<file path="src/rtl/narnet_pkg.sv">
// Shared types and helpers for the NARNet sample feeder: S8.6 limits,
// the saturating conversion to S8.6 and the feeder FSM state encoding.
package narnet_pkg;

    // Representable range of an S8.6 value held in 8 bits.
    localparam int S8_6_MAX = 127;
    localparam int S8_6_MIN = -128;

    // Width of one prediction FIFO entry: {last, data}.
    localparam int PRED_W = 9;

    typedef enum logic [1:0] {
        ST_IDLE   = 2'd0,
        ST_ISSUE  = 2'd1,
        ST_WAIT_Y = 2'd2,
        ST_PUSH   = 2'd3
    } feeder_state_e;

    // Clamp a signed integer into the S8.6 range and return its 8-bit pattern.
    function automatic logic [7:0] sat_s8_6(input int v);
        logic [7:0] r;
        if (v > S8_6_MAX) begin
            r = 8'h7F;
        end else if (v < S8_6_MIN) begin
            r = 8'h80;
        end else begin
            r = 8'(v);
        end
        return r;
    endfunction

endpackage

</file>
<file path="src/rtl/narnet_sample_feeder_if.sv">
// Bundle of the feeder's stream, core and consumer signals.
// Handshakes: a transfer happens on a rising clk edge where valid and ready
// are both high; the sender holds data stable while valid is high and ready
// is low. s_* is the raw-sample input stream, m_* the prediction output
// stream; net_x_ready / net_out_ready are strobes to and from the core.
// slave is the feeder's view, master the view of its surroundings.
interface narnet_sample_feeder_if #(
    parameter int IN_W = 16
);
    import narnet_pkg::*;

    logic            s_valid;
    logic            s_ready;
    logic [IN_W-1:0] s_data;
    logic            mode_closed;
    logic [3:0]      horizon;

    logic            net_enable;
    logic [7:0]      net_x;
    logic            net_x_ready;
    logic [7:0]      net_y;
    logic            net_out_ready;

    logic            m_valid;
    logic            m_ready;
    logic [7:0]      m_data;
    logic            m_last;

    logic            err_timeout;
    feeder_state_e   dbg_state;

    modport slave (
        input  s_valid, s_data, mode_closed, horizon,
        input  net_y, net_out_ready,
        input  m_ready,
        output s_ready,
        output net_enable, net_x, net_x_ready,
        output m_valid, m_data, m_last,
        output err_timeout, dbg_state
    );

    modport master (
        output s_valid, s_data, mode_closed, horizon,
        output net_y, net_out_ready,
        output m_ready,
        input  s_ready,
        input  net_enable, net_x, net_x_ready,
        input  m_valid, m_data, m_last,
        input  err_timeout, dbg_state
    );

endinterface

</file>
<file path="src/rtl/narnet_pred_fifo.sv">
// Prediction FIFO, first-word fall-through. DEPTH must be a power of two so
// the pointers wrap by plain overflow. A write is taken when not full, or
// when full together with a same-cycle read. Reads of an empty FIFO are
// ignored and the read data is forced to zero while empty.
module narnet_pred_fifo #(
    parameter int W     = 9,
    parameter int DEPTH = 8
) (
    input  logic         clk,
    input  logic         rst,
    input  logic         wr_en_i,
    input  logic [W-1:0] wr_data_i,
    input  logic         rd_en_i,
    output logic [W-1:0] rd_data_o,
    output logic         empty_o,
    output logic         full_o
);
    localparam int AW = $clog2(DEPTH);

    logic [W-1:0]  mem_q [DEPTH];
    logic [AW-1:0] wr_ptr_q, wr_ptr_d;
    logic [AW-1:0] rd_ptr_q, rd_ptr_d;
    logic [AW:0]   count_q, count_d;
    logic          do_wr, do_rd;

    assign empty_o   = (count_q == '0);
    assign full_o    = (count_q == (AW+1)'(DEPTH));
    assign do_rd     = rd_en_i && !empty_o;
    assign do_wr     = wr_en_i && (!full_o || do_rd);
    assign rd_data_o = empty_o ? '0 : mem_q[rd_ptr_q];

    // Pointer and occupancy next-state.
    always_comb begin
        wr_ptr_d = wr_ptr_q;
        rd_ptr_d = rd_ptr_q;
        count_d  = count_q;
        if (do_wr) begin
            wr_ptr_d = wr_ptr_q + 1'b1;
        end
        if (do_rd) begin
            rd_ptr_d = rd_ptr_q + 1'b1;
        end
        case ({do_wr, do_rd})
            2'b10:   count_d = count_q + 1'b1;
            2'b01:   count_d = count_q - 1'b1;
            default: count_d = count_q;
        endcase
    end

    // Pointer and occupancy registers; reset flushes the FIFO.
    always_ff @(posedge clk) begin
        if (rst) begin
            wr_ptr_q <= '0;
            rd_ptr_q <= '0;
            count_q  <= '0;
        end else begin
            wr_ptr_q <= wr_ptr_d;
            rd_ptr_q <= rd_ptr_d;
            count_q  <= count_d;
        end
    end

    // Storage array; contents are don't-care until written.
    always_ff @(posedge clk) begin
        if (do_wr) begin
            mem_q[wr_ptr_q] <= wr_data_i;
        end
    end

endmodule

</file>
<file path="src/rtl/narnet_sample_feeder.sv">
// Feeder stage around the NARNet core. Quantises raw Q8.8 samples to S8.6,
// issues them to the core with a one-cycle strobe, captures each result on
// the rising edge of the core's result strobe and queues it for the consumer.
// In closed-loop mode each result is re-issued as the next input for up to
// 'horizon' steps. A watchdog drops a sequence whose result never arrives.
module narnet_sample_feeder
    import narnet_pkg::*;
#(
    parameter int IN_W       = 16,
    parameter int FIFO_DEPTH = 8,
    parameter int TIMEOUT    = 255
) (
    input  logic                  clk,
    input  logic                  rst,
    narnet_sample_feeder_if.slave feed_io
);
    localparam int WD_W = $clog2(TIMEOUT + 1);

    feeder_state_e   state_q, state_d;
    logic            live_q;
    logic [7:0]      net_x_q, net_x_d;
    logic [7:0]      y_q, y_d;
    logic [3:0]      steps_q, steps_d;
    logic [WD_W-1:0] wdog_q, wdog_d;
    logic            err_q, err_d;
    logic            out_rdy_q;

    logic signed [IN_W:0] q_sum;
    logic [7:0]           q_sat;
    logic                 y_edge;
    logic                 s_ready_w;
    logic                 fifo_wr, fifo_rd, fifo_can_wr;
    logic                 fifo_full, fifo_empty;
    logic [PRED_W-1:0]    fifo_rd_data;

    // Round half up by adding 2 before the arithmetic shift, then clamp.
    // One extra bit of headroom keeps the +2 from wrapping at 0x7FFF.
    assign q_sum = {feed_io.s_data[IN_W-1], feed_io.s_data} + (IN_W+1)'(2);
    assign q_sat = sat_s8_6(int'(q_sum) >>> 2);

    // Result strobe may stay high for several cycles; only its rising edge counts.
    assign y_edge = feed_io.net_out_ready && !out_rdy_q;

    // live_q holds s_ready low for the first cycle after reset.
    assign s_ready_w   = live_q && (state_q == ST_IDLE);
    assign fifo_rd     = feed_io.m_ready && !fifo_empty;
    assign fifo_can_wr = !fifo_full || fifo_rd;

    // FSM next-state, datapath next-state and FIFO write strobe.
    always_comb begin
        state_d = state_q;
        net_x_d = net_x_q;
        y_d     = y_q;
        steps_d = steps_q;
        wdog_d  = wdog_q;
        err_d   = err_q;
        fifo_wr = 1'b0;
        case (state_q)
            ST_IDLE: begin
                if (feed_io.s_valid && s_ready_w) begin
                    net_x_d = q_sat;
                    steps_d = (feed_io.mode_closed && (feed_io.horizon != 4'd0))
                              ? feed_io.horizon : 4'd1;
                    state_d = ST_ISSUE;
                end
            end
            ST_ISSUE: begin
                wdog_d  = '0;
                state_d = ST_WAIT_Y;
            end
            ST_WAIT_Y: begin
                wdog_d = wdog_q + 1'b1;
                if (y_edge) begin
                    y_d     = feed_io.net_y;
                    state_d = ST_PUSH;
                end else if (wdog_d == WD_W'(TIMEOUT)) begin
                    err_d   = 1'b1;
                    state_d = ST_IDLE;
                end
            end
            ST_PUSH: begin
                if (fifo_can_wr) begin
                    fifo_wr = 1'b1;
                    steps_d = steps_q - 1'b1;
                    if (steps_q > 4'd1) begin
                        net_x_d = y_q;
                        state_d = ST_ISSUE;
                    end else begin
                        state_d = ST_IDLE;
                    end
                end
            end
            default: state_d = ST_IDLE;
        endcase
    end

    // State and datapath registers.
    always_ff @(posedge clk) begin
        if (rst) begin
            state_q   <= ST_IDLE;
            live_q    <= 1'b0;
            net_x_q   <= '0;
            y_q       <= '0;
            steps_q   <= '0;
            wdog_q    <= '0;
            err_q     <= 1'b0;
            out_rdy_q <= 1'b0;
        end else begin
            state_q   <= state_d;
            live_q    <= 1'b1;
            net_x_q   <= net_x_d;
            y_q       <= y_d;
            steps_q   <= steps_d;
            wdog_q    <= wdog_d;
            err_q     <= err_d;
            out_rdy_q <= feed_io.net_out_ready;
        end
    end

    narnet_pred_fifo #(
        .W     (PRED_W),
        .DEPTH (FIFO_DEPTH)
    ) u_fifo (
        .clk       (clk),
        .rst       (rst),
        .wr_en_i   (fifo_wr),
        .wr_data_i ({(steps_q == 4'd1), y_q}),
        .rd_en_i   (fifo_rd),
        .rd_data_o (fifo_rd_data),
        .empty_o   (fifo_empty),
        .full_o    (fifo_full)
    );

    assign feed_io.s_ready     = s_ready_w;
    assign feed_io.net_enable  = live_q;
    assign feed_io.net_x       = net_x_q;
    assign feed_io.net_x_ready = (state_q == ST_ISSUE);
    assign feed_io.m_valid     = !fifo_empty;
    assign feed_io.m_data      = fifo_rd_data[7:0];
    assign feed_io.m_last      = fifo_rd_data[8];
    assign feed_io.err_timeout = err_q;
    assign feed_io.dbg_state   = state_q;

endmodule

</file>
<file path="src/flat_wrapper.sv">
// flat-port wrapper written by rule: the top's interface ports become plain ports
module narnet_sample_feeder_flat import narnet_pkg::*;
#(
    parameter int IN_W       = 16,
    parameter int FIFO_DEPTH = 8,
    parameter int TIMEOUT    = 255
)
  (clk, rst, feed_io_s_valid, feed_io_s_data, feed_io_mode_closed, feed_io_horizon, feed_io_net_y, feed_io_net_out_ready, feed_io_m_ready, feed_io_s_ready, feed_io_net_enable, feed_io_net_x, feed_io_net_x_ready, feed_io_m_valid, feed_io_m_data, feed_io_m_last, feed_io_err_timeout, feed_io_dbg_state);
  narnet_sample_feeder_if #(.IN_W(IN_W)) feed_io_i ();
  input  logic clk;
  input  logic rst;
  input wire logic [$bits(feed_io_i.s_valid)-1:0] feed_io_s_valid;
  input wire logic [$bits(feed_io_i.s_data)-1:0] feed_io_s_data;
  input wire logic [$bits(feed_io_i.mode_closed)-1:0] feed_io_mode_closed;
  input wire logic [$bits(feed_io_i.horizon)-1:0] feed_io_horizon;
  input wire logic [$bits(feed_io_i.net_y)-1:0] feed_io_net_y;
  input wire logic [$bits(feed_io_i.net_out_ready)-1:0] feed_io_net_out_ready;
  input wire logic [$bits(feed_io_i.m_ready)-1:0] feed_io_m_ready;
  output wire logic [$bits(feed_io_i.s_ready)-1:0] feed_io_s_ready;
  output wire logic [$bits(feed_io_i.net_enable)-1:0] feed_io_net_enable;
  output wire logic [$bits(feed_io_i.net_x)-1:0] feed_io_net_x;
  output wire logic [$bits(feed_io_i.net_x_ready)-1:0] feed_io_net_x_ready;
  output wire logic [$bits(feed_io_i.m_valid)-1:0] feed_io_m_valid;
  output wire logic [$bits(feed_io_i.m_data)-1:0] feed_io_m_data;
  output wire logic [$bits(feed_io_i.m_last)-1:0] feed_io_m_last;
  output wire logic [$bits(feed_io_i.err_timeout)-1:0] feed_io_err_timeout;
  output wire logic [$bits(feed_io_i.dbg_state)-1:0] feed_io_dbg_state;
  assign feed_io_i.s_valid = feed_io_s_valid;
  assign feed_io_i.s_data = feed_io_s_data;
  assign feed_io_i.mode_closed = feed_io_mode_closed;
  assign feed_io_i.horizon = feed_io_horizon;
  assign feed_io_i.net_y = feed_io_net_y;
  assign feed_io_i.net_out_ready = feed_io_net_out_ready;
  assign feed_io_i.m_ready = feed_io_m_ready;
  assign feed_io_s_ready = feed_io_i.s_ready;
  assign feed_io_net_enable = feed_io_i.net_enable;
  assign feed_io_net_x = feed_io_i.net_x;
  assign feed_io_net_x_ready = feed_io_i.net_x_ready;
  assign feed_io_m_valid = feed_io_i.m_valid;
  assign feed_io_m_data = feed_io_i.m_data;
  assign feed_io_m_last = feed_io_i.m_last;
  assign feed_io_err_timeout = feed_io_i.err_timeout;
  assign feed_io_dbg_state = feed_io_i.dbg_state;
  narnet_sample_feeder #(.IN_W(IN_W), .FIFO_DEPTH(FIFO_DEPTH), .TIMEOUT(TIMEOUT)) u_core (.clk(clk), .rst(rst), .feed_io(feed_io_i));
endmodule
</file>
<file path="config.mk">
export PLATFORM = asap7
export DESIGN_NAME = narnet_sample_feeder_flat
export DESIGN_NICKNAME = d
export VERILOG_FILES = /design/src/rtl/narnet_pkg.sv /design/src/rtl/narnet_sample_feeder_if.sv /design/src/rtl/narnet_pred_fifo.sv /design/src/rtl/narnet_sample_feeder.sv /design/src/flat_wrapper.sv
export SDC_FILE = /design/constraint.sdc
export NUM_CORES = 1
export LEC_CHECK = 0
export ABC_AREA = 1
export ABC_CLOCK_PERIOD_IN_PS = 390
export BUFFER_PORTS_ARGS = -buffer_cell BUFx4_ASAP7_75t_R
export CORE_AREA = 1 1 12.6 13.9
export CORNER = TC
export CTS_BUF_LIST = BUFx2_ASAP7_75t_R
export CTS_CLUSTER_SIZE = 10
export DETAILED_ROUTE_END_ITERATION = 8
export DIE_AREA = 0 0 13.6 14.9
export PLACE_DENSITY = 0.94
export SETUP_SLACK_MARGIN = 30.0
export SLEW_MARGIN = 0
export SYNTH_ARGS = -nofsm -noshare
export SYNTH_HDL_FRONTEND = slang
export SYNTH_SLANG_ARGS = --single-unit
</file>
<file path="constraint.sdc">
# times in ps, capacitances in fF
create_clock -name clk -period 390 [get_ports clk]
set_clock_uncertainty 5 [all_clocks]
set_input_delay 58.5 -clock clk [delete_from_list [all_inputs] [get_ports clk]]
set_output_delay 58.5 -clock clk [all_outputs]
set_load 10 [all_outputs]
</file>
==> results of run 1 <==
## registers in the layout (all words and copies together) (netlist names), named ones only
signal                      cells
u_core.u_fifo.wr_ptr_q          3
u_core.wdog_q                   8
u_core.feed_io.net_enable       1
u_core.y_q                      8
u_core.feed_io.net_x            8
u_core.u_fifo.mem_q            72
u_core.steps_q                  4
u_core.out_rdy_q                1
u_core.u_fifo.rd_ptr_q          3
u_core.feed_io.err_timeout      1
u_core.u_fifo.count_q           4
u_core.feed_io.dbg_state        2
## layout make-up
cell class	instances	area [um2]	share of cell area, %
clock buffers	19	1.39	1.40
inverters	68	3.08	3.12
flip-flops and latches	118	34.4	34.9
multi-input cells	486	47.4	48.0
clock inverters	13	0.831	0.843
well taps	94	2.74	2.78
repair buffers	84	8.81	8.93
## synthesized netlist by cell type, types with 5 or more instances
cell type,instances
NAND2x2,5
AO21x2,7
AO21x1,159
AND2x2,12
OA211x2,7
BUFx2,17
OA21x2,28
DFFHQNx1,118
AND3x1,40
NOR2x2,7
OAI21x1,11
AOI21x1,25
XOR2x2,6
AO32x1,11
BUFx6f,12
INVx1,66
NOR2x1,100
BUFx12f,5
NAND2x1,41
XNOR2x2,7
## kinds of logic (layout without fill, tap and decap cells)
group / after synthesis / in the layout / synth area share (%)
xor+xnor: 14 / 14 / 2.54
fa+ha+maj: 1 / 1 / 0.229
buf+inv: 102 / 184 / 8.25
flops: 118 / 118 / 38.6
simple gates: 221 / 221 / 23.3
compound gates: 250 / 250 / 27.0
## where the power goes
group | internal [mW] | switching [mW] | total (mW)
Clock | 0.0583 | 0.133 | 0.191
Combinational | 0.265 | 0.375 | 0.641
Sequential | 0.433 | 0.0360 | 0.469
Total | 0.756 | 0.544 | 1.30
## through the flow
stage	instance area, um2	TNS (ps)	utilization (%)
global placement	94.5	0	64.4
detailed placement	94.5	0	64.4
CTS	98.3	0	67.0
finish	98.6	0	67.2
floorplan	89.1	0	-
global route	98.6	-3.77	67.2
## layer usage
metal  GRT usage, %  part of all wire (%)  vias to the layer above
M1                -                     -                     2499
M2             21.9                    34                     3251
M3             22.4                    53                      358
M4             3.67                    10                       40
M5             2.26                   1.9                        0
M6                0                     0                        0
M7                0                     0                        -
## final timing paths
check / depth (start not counted) / to / slack [ps]
setup / recovery: 6 / feed_io_m_data[2] / 15
hold / removal: 3 / u_core.out_rdy_q / 12
hold reg to reg: 3 / u_core.feed_io.net_x[0] / 58
setup reg to reg: 9 / u_core.u_fifo.count_q[2] / 44
## critical path, stage by stage (launching register included)
cell and delay, ps:
DFFHQNx1 65, BUFx10 38, AO21x1 28, AO21x1 22
AO32x1 31, NOR2x1 14, BUFx6f 24
## what timing repair did
item                                    4_1_cts  5_1_grt
endpoints found under the setup margin        9       15
pin swaps                                     0        9
resized for setup                            31        5
endpoints found under the hold margin        12        1
gates cloned                                  2        1
hold buffers                                 10        1
==> out/qor.txt, run 1 <==
Wire length on M4 - 173 um
M3 WL - 886 um
LEAKAGE - 90.1 nW
Pin count of the biggest net entering global routing - 37
CP Class - flip-flop to output pin
Hold crit path type - input pin to flip-flop
# placed instances - 836
Netlist Area Pre-Place - 89.1 um2
Final Hold Fails - 0
Worst slew margin - 44.4%
Total global-route track usage - 10.4%
Syn Inst Count - 706
Clock-pin slew on the worst setup and hold paths - 32 ps
N_diodes - 0
Root buffer cell - BUFx2
DP HPWL - 1170 um
Final worst-path cycle share - 96.3%
Tightest Pin Transition - 178 ps
Die Width - 13.6 um
Worst-Skew Late Latency - 82 ps
CTS tree - done
Core area - 147 um2
Commonest non-fill, non-tap cell in the layout - AO21x1
Die ar. - 203 um2
CTS Sinks - 118
Final WS setup - 14.5 ps
Port-buffer cells - 56
Die Ht - 14.9 um
Layout area overhead - 10.7%
Nets - 810
Final Non-Filler Cells - 882
DRC - 0
Most area-hungry cell type in the Yosys netlist - DFFHQNx1
RSZ-0062 raised after global routing - yes
CTS buffer count - 17
Worst EP arrival - 312 ps
Hold_ws - 12.2 ps
# fillers - 675
Antenna-violating nets left - 0
Most frequent cells in the layout - 159 x AO21x1, 118 x DFFHQNx1, 100 x NOR2x1
Syn. warnings - 1
Detailed Route WL - 1660 um
CTS HTree Levels - 4
Reg2reg start - u_core.u_fifo.count_q[1]
Fmax achieved - 2.66 GHz
# setup viols final - 0
Yosys reg bits - 118
Synth top area cells - DFFHQNx1 39%, AO21x1 16%, NOR2x1 9.8%
Via count - 6,148
Maximum VDD drop - 3.07 mV
Clock Path Buffers - 2
Minimum clock period after layout - 375 ps
Most used flip-flop cell after synthesis - DFFHQNx1
PwrDens - 13,200 nW/um2
DRT M2 WL - 567 um
Total gr overflow - 0
# IOs - 58
Critical path peak fanout - 36
Hold_sp - feed_io_net_out_ready
Fraction of registers with async set/reset - 0%
CP Capture Type - output pin
Via/cell ratio - 6.97
Syn_nets - 741
Final Wtd Congestion - 0.537
Critical Path RT - 327 ps
Starting Density - 60.8%
First-pass GRT wire length - 2740 um
Fin. max-slew vios - 0
Outcome - completed
Total setup buffers inserted after CTS - 0
Power, Total - 1.30 mW
Share of cells above drive strength 1 - 26.0%
Starting DRC count in detailed routing - 143
DR pass1 iterations - 4
MaxCap Viol Count - 0
Sequential element share of the synthesized area - 38.6%
Share of the synthesized area in the top cell type - 38.6%
Startpoint types - flip-flop
Routed WL per cell - 1.88 um
Rows - 47
Synth unique cells - 34
Place WS - 44.3 ps
Synth Area per Inst - 0.126 um2
Vias in the first global route - 6,044
No activity file was read; power rests on OpenSTA's default activity.
==> run 2, diff against run 1 <==
- PLACE_DENSITY: 0.94 -> 0.82
==> run 2 against run 1 <==
- register-to-register slack worse by 4 ps
- critical path depth unchanged
- largest power group unchanged
- global-route usage is 0.61 points lower
- critical path type unchanged
- combinational power fell by 0.6%
- final cell count decreased by 0.11%
- via count fell by 1.1%
- non-clock buffer count fell by 1
- final area grew 0.24%
==> out/qor.txt, run 2 (synthesized netlist as in run 1, its figures left out) <==
Outcome - completed
CP Cell Sequence - BUFx10 -> AO21x1 -> AO21x1 -> AO32x1 -> NOR2x1 -> BUFx6f
Clk pwr share - 15.5%
Pin count of the biggest net entering global routing - 37
Final Wtd Congestion - 0.531
DRC - 0
LEAKAGE - 90.8 nW
Starting Density - 60.8%
Core area - 147 um2
Register share of total power - 35.9%
Total gr overflow - 0
CP Class - flip-flop to output pin
Critical path peak fanout - 36
Clock Path Buffers - 2
Power, Total - 1.31 mW
DR pass1 iterations - 3
# IOs - 58
Rows - 47
Total setup buffers inserted after CTS - 0
Maximum VDD drop - 3.81 mV
Hold path depth - 3
Worst EP arrival - 316 ps
Routed WL per cell - 1.80 um
Total global-route track usage - 9.79%
Final Hold Fails - 0
Antenna-violating nets left - 0
Cell Int Power - 756 uW
Port-buffer cells - 56
Most frequent cells in the layout - 159 x AO21x1, 118 x DFFHQNx1, 100 x NOR2x1
Cell depth of the worst flop-to-flop path - 9
First-pass GRT wire length - 2600 um
MaxCap Viol Count - 0
RSZ-0062 raised after global routing - yes
Clock-pin slew on the worst setup and hold paths - 34 ps
Die Width - 13.6 um
Minimum clock period after layout - 379 ps
Starting DRC count in detailed routing - 118
Via/cell ratio - 6.90
Nets - 809
Reg2reg start - u_core.u_fifo.count_q[2]
PwrDens - 13,200 nW/um2
Top reg by flops - u_core.u_fifo.mem_q
CTS buffer count - 17
Final worst-path cycle share - 97.2%
Hold_ws - 11.5 ps
Root buffer cell - BUFx2
CP Capture Type - output pin
Slowest CP cell - DFFHQNx1
Switching Share - 42.2%
Fmax achieved - 2.64 GHz
Vias in the first global route - 5,814
Most used cell, CP - AO21x1
N_diodes - 0
Worst-Skew Late Latency - 82 ps
Via count - 6,082
Commonest non-fill, non-tap cell in the layout - AO21x1
Sw Pwr - 552 uW
Hold_sp - feed_io_net_out_ready
DP HPWL - 1150 um
Die Ht - 14.9 um
Worst slew margin - 75.1%
Logic pwr share - 48.7%
Startpoint types - flip-flop
Hold crit path type - input pin to flip-flop
Detailed Route WL - 1580 um
Max reg flops - 72
Die ar. - 203 um2
Share of cells above drive strength 1 - 25.8%
Layout area overhead - 10.9%
Critical Path RT - 327 ps
# setup viols final - 0
Fin. max-slew vios - 0
CTS HTree Levels - 4
CTS tree - done
Tightest Pin Transition - 79.8 ps
CTS Sinks - 118
Worst stage delay on the critical path - 65 ps
[run 2: cell types whose count changed in the layout (fill, tap and decap cells not counted), sizes merged]
cell  delta
BUF      -2
INV      +1
[run 2: layout make-up]
| type | count | area (um2) |
|---|---|---|
| tap | 94 | 2.74 |
| clock buffer | 18 | 1.31 |
| multi-input combinational | 486 | 47.3 |
| fill | 763 | 47.8 |
| timing repair buffer | 83 | 8.89 |
| clock inverter | 14 | 1.06 |
| inverter | 68 | 3.08 |
| sequential | 118 | 34.4 |
[run 2: per-layer routing]
| metal | wire, um | vias up | GRT usage [%] |
|---|---|---|---|
| M5 | 35 | 0 | 2.57 |
| M4 | 129 | 38 | 3.57 |
| M2 | 627 | 3281 | 21.6 |
| M6 | 0 | 0 | 0 |
| M1 | - | 2497 | - |
| M7 | 0 | - | 0 |
| M3 | 791 | 266 | 19.9 |
[run 2: power by group through the flow]
stage / logic [mW] / registers [mW] / clock network (mW)
CTS: 0.636 / 0.469 / 0.204
global route: 0.659 / 0.472 / 0.215
finish: 0.637 / 0.469 / 0.202
detailed placement: 0.594 / 0.485 / 0
floorplan: 0.489 / 0.478 / 0
global placement: 0.588 / 0.484 / 0
[run 2: worst paths after layout]
path                          endpoint  slack (ps)
min                   u_core.out_rdy_q          12
min reg2reg    u_core.feed_io.net_x[0]          55
max reg2reg  u_core.u_fifo.mem_q[0][5]          40
max                  feed_io_m_data[5]          11
[run 2: per-stage QoR]
step / area [um2] / setup slack (ps) / std cells / TNS [ps] / util [%]
floorplan: 89.1 / 63.5 / 706 / 0 / -
global placement: 94.7 / 55.8 / 836 / 0 / 64.6
detailed placement: 94.7 / 46.3 / 836 / 0 / 64.6
CTS: 98.8 / 12.4 / 881 / 0 / 67.4
global route: 98.8 / -1.38 / 881 / -2.73 / 67.4
finish: 98.8 / 11.0 / 881 / 0 / 67.4
[run 2: what timing repair did]
item / 4_1_cts / 5_1_grt
gates cloned: 2 / 0
endpoints found under the setup margin: 9 / 9
pin swaps: 0 / 1
resized for setup: 32 / 1
hold buffers: 11 / 0
hold endpoints to repair: 12 / 0
[run 2: worst max-delay path, delay by kind of cell, from the launching register on]
family / cells / cell delay (ps)
compound gates: 3 / 82
buf+inv: 2 / 60
flops: 1 / 65
simple gates: 1 / 15
==> run 3, diff against run 2 <==
- CORE_AREA: 1 1 12.6 13.9 -> 1 1 13.1 13.3
- DIE_AREA: 0 0 13.6 14.9 -> 0 0 14.1 14.3
- HOLD_SLACK_MARGIN: not set -> 6.0
==> run 3 against run 2 <==
- setup slack better by 0.34 ps
- utilization is 0.18 points higher
- final cell count rose by 0.11%
- largest power group unchanged
- non-clock buffer count up 6
- total power is 0.53% lower
- first-iteration DRC count down 17%
==> out/qor.txt, run 3 (synthesized netlist as in run 1, its figures left out) <==
Vias in the first global route - 5,870
Cell Int Power - 754 uW
Place WS - 51.3 ps
Startpoint types - flip-flop
N_diodes - 0
Starting Density - 60.9%
Final Wtd Congestion - 0.549
Critical path peak fanout - 36
Worst stage delay on the critical path - 65 ps
Final worst-path cycle share - 97.1%
Die Ht - 14.3 um
Root buffer cell - BUFx2
CTS Sinks - 118
Max reg flops - 72
Commonest non-fill, non-tap cell in the layout - AO21x1
Reg2reg start - u_core.u_fifo.count_q[0]
Critical Path RT - 327 ps
Hold_sp - rst
Die ar. - 202 um2
PwrDens - 13,200 nW/um2
Most used cell, CP - AO21x1
# placed instances - 833
Register share of total power - 36.1%
Cell Area, Placed - 94.6 um2
Hold crit path type - input pin to flip-flop
Via/cell ratio - 6.96
Top Usage Layer GRT - M2
Clock-pin slew on the worst setup and hold paths - 32 ps
Total setup buffers inserted after CTS - 0
Nets - 815
Final WS setup - 11.3 ps
Power, Total - 1.30 mW
Tightest Pin Transition - 118 ps
Fmax achieved - 2.64 GHz
Port-buffer cells - 56
Outcome - completed
Minimum clock period after layout - 379 ps
DRC - 0
M3 GRT Util - 20.3%
Routed WL per cell - 1.82 um
Worst slew margin - 63.2%
Total gr overflow - 0
RSZ-0062 raised after global routing - yes
Slowest CP cell - DFFHQNx1
Total global-route track usage - 10.1%
# IOs - 58
Share of cells above drive strength 1 - 26.3%
DP HPWL - 1120 um
Core area - 146 um2
Final instance area - 98.9 um2
Fin. max-slew vios - 0
Antenna-violating nets left - 0
Most frequent cells in the layout - 159 x AO21x1, 118 x DFFHQNx1, 100 x NOR2x1
CP Capture Type - output pin
Final Non-Filler Cells - 882
GRT M2 Usage - 22.1%
Sw Pwr - 547 uW
Worst-Skew Late Latency - 81 ps
CTS buffer count - 17
Clk pwr share - 14.7%
Clock Path Buffers - 2
Die Width - 14.1 um
Pin count of the biggest net entering global routing - 37
Switching Share - 42.0%
Worst EP arrival - 315 ps
Top reg by flops - u_core.u_fifo.mem_q
CTS HTree Levels - 4
Detailed Route WL - 1600 um
# setup viols final - 0
DR pass1 iterations - 4
CTS tree - done
Via count - 6,136
LEAKAGE - 90.7 nW
Maximum VDD drop - 3.68 mV
MaxCap Viol Count - 0
M4 Usage GRT - 3.83%
Final Hold Fails - 0
Rows - 45
First-pass GRT wire length - 2660 um
CP Class - flip-flop to output pin
CP Cell Sequence - BUFx10 -> AO21x1 -> AO21x1 -> AO32x1 -> NOR2x1 -> BUFx6f
Layout area overhead - 11.0%
Starting DRC count in detailed routing - 98
Logic pwr share - 49.2%
[run 3: cell types whose count changed in the layout (fill, tap and decap cells not counted)]
cell    previous run  this run
INVx4              2         1
BUFx3              8        11
BUFx6f            13        11
INVx6              1         0
INVx2              7         8
INVx5              2         1
BUFx2             29        35
[run 3: what timing repair did]
action / CTS / global route
cloned: 2 / 0
setup endpoints to repair: 9 / 9
resized for setup: 31 / 2
pin swaps: 1 / 1
hold buffers: 11 / 5
endpoints found under the hold margin: 12 / 5
[run 3: worst max-delay path, delay by kind of cell, from the launching register on]
kind	cells	cell delay (ps)
and+or+nand+nor	1	19
AOI/OAI and AO/OA	3	79
buffers and inverters	2	66
DFF	1	65
[run 3: area by class of cell]
| cell class | instances | area (um2) |
|---|---|---|
| sequential | 118 | 34.4 |
| fill | 752 | 47.4 |
| inverter | 68 | 3.08 |
| clock inverter | 12 | 0.816 |
| timing repair buffer | 89 | 9.23 |
| tap | 90 | 2.62 |
| clock buffer | 19 | 1.39 |
| multi-input combinational | 486 | 47.3 |
[run 3: worst paths after layout]
kind / to / cells after the start / slack, ps
max reg2reg: u_core.u_fifo.count_q[2] / 9 / 44
max: feed_io_m_data[7] / 6 / 11
min: u_core.feed_io.dbg_state[0] / 3 / 15
min reg2reg: u_core.feed_io.net_x[4] / 3 / 58
[run 3: per-stage QoR]
stage          TNS [ps]  hold WS [ps]  util (%)
6_report              0          14.6      67.6
5_1_grt           -5.50          6.08      67.6
4_1_cts               0          9.51      67.3
3_5_place_dp          0          62.4      64.6
3_3_place_gp          0          61.3      64.6
2_1_floorplan         0          59.3         -
[run 3: power by group through the flow]
stage / clock [mW] / sequential, mW / combinational, mW
2_1_floorplan: 0 / 0.478 / 0.489
5_1_grt: 0.205 / 0.473 / 0.661
3_3_place_gp: 0 / 0.484 / 0.589
6_report: 0.192 / 0.469 / 0.640
3_5_place_dp: 0 / 0.485 / 0.595
4_1_cts: 0.193 / 0.469 / 0.635
[run 3: routing by layer]
metal	vias up	wire length, um
M6	0	0
M4	45	160
M3	323	801
M1	2508	-
M2	3260	604
M5	0	35
M7	-	0
